[src/rtl/uart_tx_buffer.sv]
// Byte FIFO with a drain FSM feeding the uart transmitter handshake.
// Producers push bytes without watching TX status; the FSM issues one
// tx_trigger_o pulse per byte and waits for the UART to finish each frame.
// Optional build macro: UART_TX_BUFFER_CRLF_EN inserts 0x0D ahead of every 0x0A.
module uart_tx_buffer #(
    parameter int unsigned DEPTH_LOG2 = 4,
    parameter int unsigned BUSY_WAIT  = 8
) (
    input  logic                  clk_i,
    input  logic                  rst_n_i,
    input  logic [7:0]            wr_data_i,
    input  logic                  wr_en_i,
    output logic                  full_o,
    output logic                  empty_o,
    output logic [DEPTH_LOG2:0]   count_o,
    output logic                  overflow_o,
    input  logic                  overflow_clr_i,
    output logic [7:0]            tx_data_o,
    output logic                  tx_trigger_o,
    input  logic                  tx_complete_i
);

    localparam int unsigned DEPTH = 1 << DEPTH_LOG2;
    localparam int unsigned CNT_W = (BUSY_WAIT > 1) ? $clog2(BUSY_WAIT) : 1;
    localparam logic [DEPTH_LOG2:0] FULL_CNT  = (DEPTH_LOG2 + 1)'(DEPTH);
    localparam logic [CNT_W-1:0]    BUSY_LAST = CNT_W'(BUSY_WAIT - 1);

    typedef enum logic [1:0] {StIdle, StTrig, StWaitBusy, StWaitDone} state_e;

    logic [7:0]            mem_q [DEPTH];
    logic [DEPTH_LOG2-1:0] wr_ptr_q, rd_ptr_q;
    logic [DEPTH_LOG2:0]   count_q, count_d;
    logic                  full_q, empty_q, overflow_q;
    logic [7:0]            tx_data_q;
    logic                  tx_trigger_q;
    logic [CNT_W-1:0]      busy_cnt_q;
    state_e                state_q;

    logic [7:0] head;
    logic       push, pop, start;

    assign head  = mem_q[rd_ptr_q];
    assign push  = wr_en_i && !full_q;
    // Launch a byte only when the UART reports idle and something is queued
    assign start = (state_q == StIdle) && !empty_q && tx_complete_i;

`ifdef UART_TX_BUFFER_CRLF_EN
    logic cr_flag_q;
    logic insert_cr;
    // A LF at the head is first announced by a CR that does not consume it
    assign insert_cr = start && (head == 8'h0A) && !cr_flag_q;
    assign pop       = start && !insert_cr;
`else
    assign pop = start;
`endif

    // Next occupancy; a simultaneous push and pop cancel out
    always_comb begin
        count_d = count_q;
        unique case ({push, pop})
            2'b10:   count_d = count_q + 1'b1;
            2'b01:   count_d = count_q - 1'b1;
            default: count_d = count_q;
        endcase
    end

    // Storage array; contents need no reset because occupancy gates every read
    always_ff @(posedge clk_i) begin
        if (push) begin
            mem_q[wr_ptr_q] <= wr_data_i;
        end
    end

    // Pointers, occupancy flags and sticky overflow
    always_ff @(posedge clk_i or negedge rst_n_i) begin
        if (!rst_n_i) begin
            wr_ptr_q   <= '0;
            rd_ptr_q   <= '0;
            count_q    <= '0;
            full_q     <= 1'b0;
            empty_q    <= 1'b1;
            overflow_q <= 1'b0;
        end else begin
            if (push) begin
                wr_ptr_q <= wr_ptr_q + 1'b1;
            end
            if (pop) begin
                rd_ptr_q <= rd_ptr_q + 1'b1;
            end
            count_q <= count_d;
            full_q  <= (count_d == FULL_CNT);
            empty_q <= (count_d == '0);
            // Uses registered full, so a same-cycle pop does not rescue the write
            if (wr_en_i && full_q) begin
                overflow_q <= 1'b1;
            end else if (overflow_clr_i) begin
                overflow_q <= 1'b0;
            end
        end
    end

    // Drain FSM with registered trigger and data outputs
    always_ff @(posedge clk_i or negedge rst_n_i) begin
        if (!rst_n_i) begin
            state_q      <= StIdle;
            tx_data_q    <= 8'h00;
            tx_trigger_q <= 1'b0;
            busy_cnt_q   <= '0;
`ifdef UART_TX_BUFFER_CRLF_EN
            cr_flag_q    <= 1'b0;
`endif
        end else begin
            unique case (state_q)
                StIdle: begin
                    if (start) begin
                        tx_trigger_q <= 1'b1;
                        state_q      <= StTrig;
`ifdef UART_TX_BUFFER_CRLF_EN
                        if (insert_cr) begin
                            tx_data_q <= 8'h0D;
                            cr_flag_q <= 1'b1;
                        end else begin
                            tx_data_q <= head;
                            cr_flag_q <= 1'b0;
                        end
`else
                        tx_data_q <= head;
`endif
                    end
                end
                StTrig: begin
                    tx_trigger_q <= 1'b0;
                    busy_cnt_q   <= '0;
                    state_q      <= StWaitBusy;
                end
                StWaitBusy: begin
                    // A UART that never reports busy is assumed to have taken the byte
                    if (!tx_complete_i) begin
                        state_q <= StWaitDone;
                    end else if (busy_cnt_q == BUSY_LAST) begin
                        state_q <= StIdle;
                    end else begin
                        busy_cnt_q <= busy_cnt_q + 1'b1;
                    end
                end
                StWaitDone: begin
                    if (tx_complete_i) begin
                        state_q <= StIdle;
                    end
                end
                default: state_q <= StIdle;
            endcase
        end
    end

    assign full_o       = full_q;
    assign empty_o      = empty_q;
    assign count_o      = count_q;
    assign overflow_o   = overflow_q;
    assign tx_data_o    = tx_data_q;
    assign tx_trigger_o = tx_trigger_q;

endmodule

[config.mk]
export PLATFORM = ihp-sg13g2
export DESIGN_NAME = uart_tx_buffer
export DESIGN_NICKNAME = d
export VERILOG_FILES = /design/src/rtl/uart_tx_buffer.sv
export SDC_FILE = /design/constraint.sdc
export NUM_CORES = 1
export LEC_CHECK = 0
export BUFFER_PORTS_ARGS = -buffer_cell sg13g2_buf_2
export CAP_MARGIN = 30
export CELL_PAD_IN_SITES_DETAIL_PLACEMENT = 1
export CELL_PAD_IN_SITES_GLOBAL_PLACEMENT = 1
export CORE_MARGIN = 35
export CORE_UTILIZATION = 47
export DETAILED_ROUTE_END_ITERATION = 12
export GPL_TIMING_DRIVEN = 0
export MAX_ROUTING_LAYER = Metal4
export PLACE_DENSITY_LB_ADDON = 0.1
export SLEW_MARGIN = 20
export SYNTH_ARGS = -nofsm -noshare
export SYNTH_HDL_FRONTEND = slang
export SYNTH_SLANG_ARGS = --single-unit
export TNS_END_PERCENT = 20
[constraint.sdc]
create_clock -name clk_i -period 1 [get_ports clk_i]
set_input_delay 0.2 -clock clk_i [delete_from_list [all_inputs] [get_ports clk_i]]
set_output_delay 0.2 -clock clk_i [all_outputs]
set_load 0.005 [all_outputs]
======== Yosys cells after proc, flatten, opt, wreduce, memory -nomap -nowiden ========
Memory sizes are Yosys's and may differ from the RTL's. A register that Yosys moved wholly into a read port is not among the register bits.
Cells that the tools add are included.
word-level totals
  output and inout port bits .............. 17
  logic and storage cells ................. 58
  bits in writable memories ............... 128
  register bits ........................... 22
  memories kept ........................... 1
  bits of input ports ..................... 13
cells by class
  add/sub/neg operators ................... 5
  eq/ne operators ......................... 12
  muxes and demuxes ....................... 15
  reductions and logical operators ........ 16
memory list
  name   words  bits a word  rd ports  clocked after memory_dff  write ports  RTL line  text
  mem_q  16     8            1         1                         1            30        logic [7:0] mem_q [DEPTH];
operators with widths
  kind                                              number
  case mux 5 bit (2 select lines)                   1
  adder 4 x 1 -> 4 bit, second input constant       2
  2-to-1 mux 2 bit                                  4
  inequality test 2 bit, second input constant      4
  case mux 2 bit (4 select lines)                   1
  == test 2 bit, second input constant              3
  2-to-1 mux 3 bit                                  2
  case mux 3 bit (2 select lines)                   1
  AND reduction 3 bit                               2
  nonzero test 2 bit                                3
  adder 5 x 1 -> 5 bit, second input constant       1
  == test 5 bit, second input constant              1
  logical NOT 5 bit                                 1
  2-to-1 mux 1 bit                                  5
  subtractor 5 x 1 -> 5 bit, second input constant  1
  == test 2 x 1 -> 1 bit, second input constant     2
  logical AND 1 bit                                 4
  AND reduction 2 bit                               2
  adder 3 x 1 -> 3 bit, second input constant       1
  == test 3 bit, second input constant              1
  logical NOT 1 bit                                 3
  inequality test 3 bit, second input constant      1
  logical NOT 2 bit                                 1
  case mux 1 bit (2 select lines)                   1

======== Longest topological paths before layout ========
Gate-level depths: netlist of the first run.
  word-level depth ........................ 6
  mapped depth ............................ 7

======== Least setup slack after synthesis of the first run ========
No wires, ideal clock.
  path type ............................... in2reg
  from .................................... input port wr_en_i
  to ...................................... memory mem_q[6][7]
  setup time .............................. 122 ps
  data arrival time ....................... 940 ps
  slack ................................... -62 ps
  stages .................................. 6
  path through ............................ nor2b_2 -> buf_8 -> nand3_1 -> nor2_1 -> buf_8 -> mux2_1
on the way
  cells in the longest elaborated chain, start to end .. 3
RTL lines
  item                                    RTL line  text
  start, declared                         12        input logic wr_en_i,
  logical AND 1 bit                       43        assign push = wr_en_i && !full_q;
  2-to-1 mux 1 bit                        69        if (push) begin
  2-to-1 mux 1 bit (not written as such)  70        mem_q[wr_ptr_q] <= wr_data_i;
  end, declared                           30
Every way passes these cells.

======== Worst setup path after layout of the first run ========
  from .................................... register state_q[1]
  to ...................................... register full_q, in the netlist full_o
on the way
  cells in the longest elaborated chain, start to end .. 6
  elaborated cells on any way between the ends .. 7
RTL lines
  item                                                     RTL line  text
  start, declared                                          37        state_e state_q;
  start signal, assigned                                   105       state_q <= StIdle;
  start signal, assigned                                   117       state_q <= StTrig;
  start signal, assigned                                   134       state_q <= StWaitBusy;
  logical NOT 2 bit *                                      45        assign start = (state_q == StIdle) && !empty_q && tx_complete_i;
  logical AND 1 bit * (2 in a row)                         45
  == test 2 x 1 -> 1 bit or == test 2 bit (tied branches)  60        unique case ({push, pop})
  case mux 5 bit (2 select lines) *                        60
  == test 5 bit *                                          91        full_q <= (count_d == FULL_CNT);
  end signal, assigned                                     91
  end, declared                                            33        logic full_q, empty_q, overflow_q;
Every way passes the cells marked *; elsewhere a longest branch is shown, timed or not.
A chain may end at the register's enable or synchronous reset.

==> out/results.tsv, run 1 <==
metric	value	unit
first-pass GRT wire length	43.7	mm
Synth Cell Area	13400	um2
core footprint	27400	um2
Hold Crit Class	in -> reg	
area grow syn2layout	31.9	%
DR vias	4950	
crit path max fanout	4	
initial antenna violation count	0	
fin nets	806	
pin count of the biggest net entering global routing	17	
initial core utilization	49.0	%
Final setup viols	146	
CTS sink cnt	158	
Top FF cell, synth	dfrbpq_1	
CTS Buffer Depth	3	
total grt overflow	0	
Worst-path clk slew	30	ps
count leader, synth	dfrbpq_1	
Post-route DRC	0	
htree depth	5	
share of cells above drive strength 1	22.2	%
CP Data Arrival Time	1400	ps
Finished Cell Area	17700	um2
1st-iter DRT viols	201	
Well Taps	0	
vias per inst	6.24	
IO Count	30	
setup TNS	-13540	ps
sequential power share	46.1	%
diode count	0	
Req. time, crit path	1240	ps
Port-buffer cells	21	
failing checks	max-fanout violations, negative setup slack	
Worst-Margin Slew	294	ps
die area	57100	um2
Clk network pwr share	23.4	%
Commonest cells post-synth	dfrbpq_1 (158), mux2_1 (141), mux4_1 (32), buf_2 (23), buf_1 (21)	
Sw Ratio	22.4	%
row count	43	
Power Density	1670	nW/um2
vias in the first global route	5415	
number of max-cap violations	0	
DP Cell Count	696	
final worst slack	-165	ps
Psw	6610	uW
syn avg cell area	25.8	um2
post-synth top area share	57.7	%
Setup crit start kind	register	
non-filler cells, final	793	
Pre-antenna DRT Iters	4	
Fin Hold WS	35.5	ps
Fmax	858	MHz
Yosys cell types	32	
Final Cycle Share	117	%
Worst-Skew Late Latency	370	ps
max-fanout violation count	1	
leakage	0.693	uW
Global Route Usage Sum	9.48	%
final hold vios	0	
Root Buffer Master	buf_8	
WL final	29.7	mm
area leader, netlist	dfrbpq_1	
area post-placement	14700	um2
Seq cells post-synth	158	
Final Skew	5.65	ps
status	finished, violations left	
post-route ant nets	0	
CP endpoint kind	register	
Max transition margin	88.3	%
CTS tree	built	
Slew Limit Fails	0	
Seq/Total Area, Yosys	57.7	%
RSZ-0062 raised after global routing	yes	
Period minus WS final	1170	ps
Int Pwr	22900	uW
Chip Width	239	um
Gate Count Post-Synth	519	
combinational share of power	30.4	%
CTS buffer count	49	
Placer Congestion	0.612	
Util after Layout	64.6	%
WL/cell	37.5	um
ranking of synthesized cells by area	dfrbpq_1 (58%), mux2_1 (19%), mux4_1 (9.1%)	
Worst Path Class, Setup	reg -> reg	
Vert. Die Dim	239	um
peak supply drop	0.0160	V
HPWL after DPL	19.0	mm
YS warnings	1	
## worst max-delay path: stages, from the launching register on
cell	delay, ps
dfrbpq_2	180
nand3b_1	150
buf_1	110
nor2_2	120
buf_8	110
buf_16	70
and4_1	150
o21ai_1	80
o21ai_1	50
## cell usage in the layout (no fill, tap or decap), drive strengths merged
cell	synthesis	routed
o21ai	18	18
nand3	5	5
a22oi	10	10
dlygate4sd3	0	1
xor2	1	1
nand2	11	11
nand2b	5	5
nor4	2	2
nor2	16	16
xnor2	11	11
and2	1	1
a21o	2	2
mux2	141	141
buf	57	201
nor3	11	11
and3	2	2
inv	14	16
and4	2	2
nand4	1	1
tiehi	1	128
dfrbpq	158	158
nand3b	2	2
nor2b	7	7
a21oi	7	7
mux4	32	32
a221oi	2	2
## sequential cells by signal (all words and copies together), names as in the netlist
register      cells
empty_o           1
rd_ptr_q          4
busy_cnt_q        3
mem_q           128
state_q           2
tx_trigger_o      1
tx_data_o         8
overflow_o        1
count_o           5
full_o            1
wr_ptr_q          4
## layer usage
| layer | vias to the layer above | GRT usage, % | wire (um) |
|---|---|---|---|
| Metal2 | 2403 | 16.9 | 15900 |
| Metal3 | 98 | 10.9 | 12900 |
| Metal1 | 2449 | - | - |
| Metal4 | 0 | 0.246 | 850 |
| Metal5 | - | - | 0 |
## cell type report
cell class / count / area (um2)
Clock buffer: 49 / 1500
Clock inverter: 2 / 10.9
Multi-Input combinational cell: 289 / 5090
Timing Repair Buffer: 97 / 1330
Fill cell: 1474 / 9710
Buffer: 56 / 998
Tie cell: 128 / 929
Inverter: 14 / 76.2
Sequential cell: 158 / 7750
## power by group through the flow
stage          clock network [uW]  registers [uW]  logic, uW
2_1_floorplan                   0           13300       5360
3_3_place_gp                    0           13600       6670
3_5_place_dp                    0           13700       7040
4_1_cts                      6960           13600       8360
5_1_grt                      7290           13900       9570
6_report                     6930           13600       8990
## repair_timing
item                                   CTS  global route
setup endpoints to repair              148           150
hold buffers                             1             0
gates resized for setup                120            24
pin swaps                               20            19
endpoints found under the hold margin    1             0
setup buffers                           21            26
## path summary, 6_finish.rpt
path / from / to / slack [ps] / cells past startpoint
min in group asynchronous: rst_n_i / tx_data_o[3]$_DFFE_PN0P_ / 180 / 2
max: state_q[1]$_DFFE_PN0P_ / full_o$_DFF_PN0_ / -170 / 8
max in group asynchronous: rst_n_i / full_o$_DFF_PN0_ / 360 / 3
max reg2reg: state_q[1]$_DFFE_PN0P_ / full_o$_DFF_PN0_ / -170 / 8
min reg2reg: tx_trigger_o$_DFFE_PN0P_ / tx_trigger_o$_DFFE_PN0P_ / 290 / 2
min: overflow_clr_i / overflow_o$_DFFE_PN0P_ / 40 / 4
## per-stage QoR
step	power, uW	setup WS, ps
after floorplan	18700	-62.0
after global placement	20200	-308
after detailed placement	20700	-1370
after CTS	29000	-177
after global routing	30700	-243
final	29600	-165
## cells by family after synthesis
logic type	after synthesis	share of synthesized area (%)
AO/OA/AOI/OAI	39	2.91
multiplexers	173	28.2
AND/OR/NAND/NOR	65	4.48
buffers and inverters	71	5.35
XOR/XNOR	12	1.30
flip-flops	158	57.7
other	1	0.0541
Note: power is estimated with default switching activity, not from simulation.
==> run 2: changes to the inputs <==
--- a/config.mk
+++ b/config.mk
@@ -13,8 +13,10 @@
 export CORE_UTILIZATION = 47
 export DETAILED_ROUTE_END_ITERATION = 12
 export GPL_TIMING_DRIVEN = 0
+export HOLD_SLACK_MARGIN = 0.12
 export MAX_ROUTING_LAYER = Metal4
 export PLACE_DENSITY_LB_ADDON = 0.1
+export RECOVER_POWER = 25
 export SLEW_MARGIN = 20
 export SYNTH_ARGS = -nofsm -noshare
 export SYNTH_HDL_FRONTEND = slang
==> constraint.sdc (replaced) <==
create_clock -name clk_i -period 1.05 [get_ports clk_i]
set_input_delay 0.21 -clock clk_i [delete_from_list [all_inputs] [get_ports clk_i]]
set_output_delay 0.21 -clock clk_i [all_outputs]
set_load 0.005 [all_outputs]
==> out/results.tsv, run 2 (synthesized netlist as in run 1, its figures left out) <==
metric	value	unit
DP Cell Count	696	
Worst Path Class, Setup	reg -> reg	
Placer Congestion	0.601	
crit path max fanout	3	
core footprint	27400	um2
row count	43	
Chip Width	239	um
Worst-Margin Slew	276	ps
Util after Layout	64.4	%
most common cell after layout, fill and taps aside	dfrbpq_1	
initial antenna violation count	0	
Fmax	815	MHz
Well Taps	0	
vias per inst	6.11	
CTS buffer count	49	
WL/cell	38.3	um
CTS tree	built	
Port-buffer cells	21	
final worst slack	-177	ps
CTS sink cnt	158	
CTS Buffer Depth	3	
Setup crit start kind	register	
IO Count	30	
Period minus WS final	1230	ps
Final Cycle Share	117	%
pin count of the biggest net entering global routing	17	
Max transition margin	89.0	%
routed wl Metal3	12.7	mm
die area	57100	um2
HPWL after DPL	19.0	mm
Fin Hold WS	141	ps
area grow syn2layout	31.5	%
Power Density	1580	nW/um2
first-pass GRT wire length	44.5	mm
post-route ant nets	0	
htree depth	5	
Worst-path clk slew	30	ps
Post-route DRC	0	
area post-placement	14700	um2
diode count	0	
CP Data Arrival Time	1460	ps
max-fanout violation count	1	
share of cells above drive strength 1	21.9	%
Worst-Skew Late Latency	370	ps
Pre-antenna DRT Iters	4	
most flop-heavy register	mem_q	
Root Buffer Master	buf_8	
non-filler cells, final	795	
Vert. Die Dim	239	um
fin nets	808	
Req. time, crit path	1280	ps
vias in the first global route	5384	
Design Power	27900	uW
most frequent cells in the layout	dfrbpq_1 (154), mux2_1 (141), tiehi (128), buf_8 (64), buf_1 (61)	
Hold Crit Class	in -> reg	
initial core utilization	49.0	%
Slew Limit Fails	0	
DR vias	4860	
wire length on Metal2	17.1	mm
peak supply drop	0.0146	V
RSZ-0062 raised after global routing	yes	
Final setup viols	90	
status	finished, violations left	
final hold vios	0	
WL final	30.4	mm
Metal4 WL	593	um
failing checks	max-fanout violations, negative setup slack	
max reg flops	128	
Finished Cell Area	17600	um2
Final Skew	4.93	ps
total grt overflow	0	
1st-iter DRT viols	224	
number of max-cap violations	0	
leakage	0.704	uW
CP endpoint kind	register	
Global Route Usage Sum	9.64	%
==> run 2: final timing paths <==
kind / start / end / slack, ps / cells past startpoint
max in group asynchronous: rst_n_i / busy_cnt_q[1]$_DFFE_PN0P_ / 450 / 3
max: state_q[1]$_DFFE_PN0P_ / tx_trigger_o$_DFFE_PN0P_ / -180 / 12
max reg2reg: state_q[1]$_DFFE_PN0P_ / tx_trigger_o$_DFFE_PN0P_ / -180 / 12
min: wr_data_i[1] / mem_q[8][1]$_DFFE_PP_ / 140 / 2
min reg2reg: tx_data_o[2]$_DFFE_PN0P_ / tx_data_o[2]$_DFFE_PN0P_ / 300 / 2
min in group asynchronous: rst_n_i / rd_ptr_q[2]$_DFFE_PN0P_ / 290 / 2
==> run 2: cell type report <==
type / count / area (um2)
clock inverter: 2 / 10.9
sequential: 158 / 7750
tie: 128 / 929
clock buffer: 49 / 1500
fill: 1454 / 9750
timing repair buffer: 101 / 1380
multi-input combinational: 289 / 5080
inverter: 14 / 76.2
buffer: 54 / 898
==> run 2: critical path, stage by stage, from the launching register on <==
cell and delay (ps):
dfrbpq_2 190, nand3b_1 110, buf_2 100, buf_1 70, buf_1 60, buf_1 60, buf_1 70, buf_1 70
buf_2 80, buf_1 60, buf_1 60, buf_1 70, a21oi_1 80
==> run 2: repair_timing <==
| item | CTS | global route |
|---|---|---|
| resized for setup | 112 | 37 |
| setup endpoints to repair | 147 | 147 |
| hold buffers | 8 | 0 |
| pin swaps | 26 | 24 |
| setup buffers | 35 | 16 |
| hold endpoints to repair | 25 | 0 |
==> run 2: per-layer routing <==
layer / part of all wire, % / track usage, % / vias up
Metal1: - / - / 2451
Metal2: 56 / 17.7 / 2338
Metal3: 42 / 10.7 / 71
Metal4: 1.9 / 0.156 / 0
Metal5: 0 / - / -
==> run 2: metrics by stage <==
step / setup TNS [ps] / setup WS [ps]
floorplan: -630 / -22.0
global placement: -32470 / -277
detailed placement: -65470 / -1330
CTS: -7500 / -167
global route: -12790 / -280
finish: -4000 / -177
==> run 2: power breakdown <==
part | total (uW) | internal, uW | switching (uW)
logic | 8300 | 5120 | 3180
clock network | 6540 | 4520 | 2020
registers | 13100 | 12000 | 1050
==> run 3: changes to the inputs <==
--- a/config.mk
+++ b/config.mk
@@ -12,7 +12,7 @@
 export CORE_MARGIN = 35
 export CORE_UTILIZATION = 47
 export DETAILED_ROUTE_END_ITERATION = 12
-export GPL_TIMING_DRIVEN = 0
+export GPL_TIMING_DRIVEN = 1
 export HOLD_SLACK_MARGIN = 0.12
 export MAX_ROUTING_LAYER = Metal4
 export PLACE_DENSITY_LB_ADDON = 0.1
==> out/results.tsv, run 3 (synthesized netlist as in run 1, its figures left out) <==
metric	value	unit
area post-placement	15100	um2
Worst-path clk slew	30	ps
non-filler cells, final	789	
Root Buffer Master	buf_8	
initial core utilization	49.0	%
1st-iter DRT viols	173	
most frequent cells in the layout	dfrbpq_1 (153), mux2_1 (141), tiehi (128), buf_8 (65), buf_1 (55)	
DP Cell Count	714	
most common cell after layout, fill and taps aside	dfrbpq_1	
CTS buffer count	49	
IO Count	30	
cells on worst reg2reg path	8	
vias in the first global route	5428	
Port-buffer cells	29	
DR vias	4690	
post-route ant nets	0	
Hold Crit Class	in -> reg	
routed wl Metal3	11.6	mm
FF+latch area	7750	um2
crit path max fanout	3	
area grow syn2layout	28.2	%
Vert. Die Dim	239	um
vias per inst	5.94	
hold endpoint	wr_ptr_q[1]$_DFFE_PN0P_	
Req. time, crit path	1290	ps
wire length on Metal2	14.2	mm
peak supply drop	0.0210	V
final hold vios	0	
WL/cell	33.1	um
multi-input logic area	5070	um2
htree depth	5	
Hold Path Stages	4	
Final Skew	4.92	ps
Crit Reg-Reg Endpoint	tx_data_o[3]$_DFFE_PN0P_	
r2r setup slk	-120	ps
Fin Hold WS	149	ps
most flop-heavy register	mem_q	
Worst Path Class, Setup	reg -> reg	
Finished Cell Area	17200	um2
FILL cells	1488	
Well Taps	0	
RSZ-0062 raised after global routing	yes	
CTS tree	built	
initial antenna violation count	0	
total grt overflow	0	
die area	57100	um2
HPWL after DPL	18.5	mm
status	finished, violations left	
Slew Limit Fails	0	
core footprint	27400	um2
row count	43	
failing checks	max-fanout violations, negative setup slack	
Metal4 WL	317	um
Power Density	1560	nW/um2
Placer Congestion	0.600	
max reg flops	128	
CTS sink cnt	158	
WL final	26.1	mm
Post-route DRC	0	
Chip Width	239	um
Global Route Usage Sum	8.45	%
number of max-cap violations	0	
setup TNS	-3220	ps
CP endpoint kind	register	
Pre-antenna DRT Iters	4	
CTS Buffer Depth	3	
first-pass GRT wire length	39.9	mm
Final setup viols	78	
Setup crit start kind	register	
Worst-Skew Late Latency	370	ps
Design Power	26900	uW
CP Data Arrival Time	1420	ps
Max transition margin	90.1	%
pin count of the biggest net entering global routing	17	
Fmax	851	MHz
diode count	0	
r2r startpoint	state_q[1]$_DFFE_PN0P_	
max-fanout violation count	1	
share of cells above drive strength 1	21.4	%
final worst slack	-125	ps
Min-Delay Startpoint	wr_en_i	
Period minus WS final	1170	ps
Worst-Margin Slew	248	ps
Final Cycle Share	112	%
leakage	0.715	uW
fin nets	802	
==> run 3: what timing repair did <==
item | in CTS | in global routing
hold buffers | 9 | 0
setup buffers | 7 | 10
resized for setup | 34 | 29
endpoints found under the setup margin | 103 | 146
endpoints found under the hold margin | 26 | 0
pin swaps | 10 | 16
==> run 3: worst max-delay path by stage <==
stage                                       from                        to  slack, ps  depth (start not counted)
after floorplan                          wr_en_i     mem_q[6][7]$_DFFE_PP_        -20                          6
after global placement                   wr_en_i     mem_q[4][3]$_DFFE_PP_       -230                          6
after detailed placement                 wr_en_i      count_o[4]$_DFF_PN0_       -280                          7
after CTS                       full_o$_DFF_PN0_      count_o[4]$_DFF_PN0_        -80                          6
after global routing      state_q[1]$_DFFE_PN0P_  tx_data_o[3]$_DFFE_PN0P_       -180                          8
final                     state_q[1]$_DFFE_PN0P_  tx_data_o[3]$_DFFE_PN0P_       -120                          8
==> run 3: worst max-delay path: stages, from the launching register on <==
cell	delay (ps)
dfrbpq_1	170
nand3b_1	130
buf_1	110
nand2b_2	140
buf_4	100
nor2_2	120
buf_2	120
o21ai_1	60
o21ai_1	90
==> run 3: final cells by class <==
cell class	count	share of cell area, %
sequential	158	45.1
multi-input combinational	289	29.5
timing repair buffer	149	10.8
clock buffer	49	8.75
tie	128	5.41
inverter	14	0.443
clock inverter	2	0.0633
==> run 3: through the flow <==
| step | worst slack [ps] | utilization, % |
|---|---|---|
| 6_report | -125 | 62.8 |
| 5_1_grt | -179 | 62.8 |
| 4_1_cts | -81.1 | 61.9 |
| 3_5_place_dp | -275 | 55.0 |
| 3_3_place_gp | -226 | 55.0 |
| 2_1_floorplan | -22.0 | - |
==> run 3: routing by layer <==
metal | share of wire (%) | vias up | track usage [%]
Metal3 | 44 | 45 | 9.94
Metal2 | 54 | 2213 | 14.8
Metal1 | - | 2432 | -
Metal5 | 0 | - | -
Metal4 | 1.2 | 0 | 0.201
==> run 3: power breakdown <==
part	internal, uW	switching (uW)
sequential	12000	1150
combinational	4510	2690
clock	4520	2010
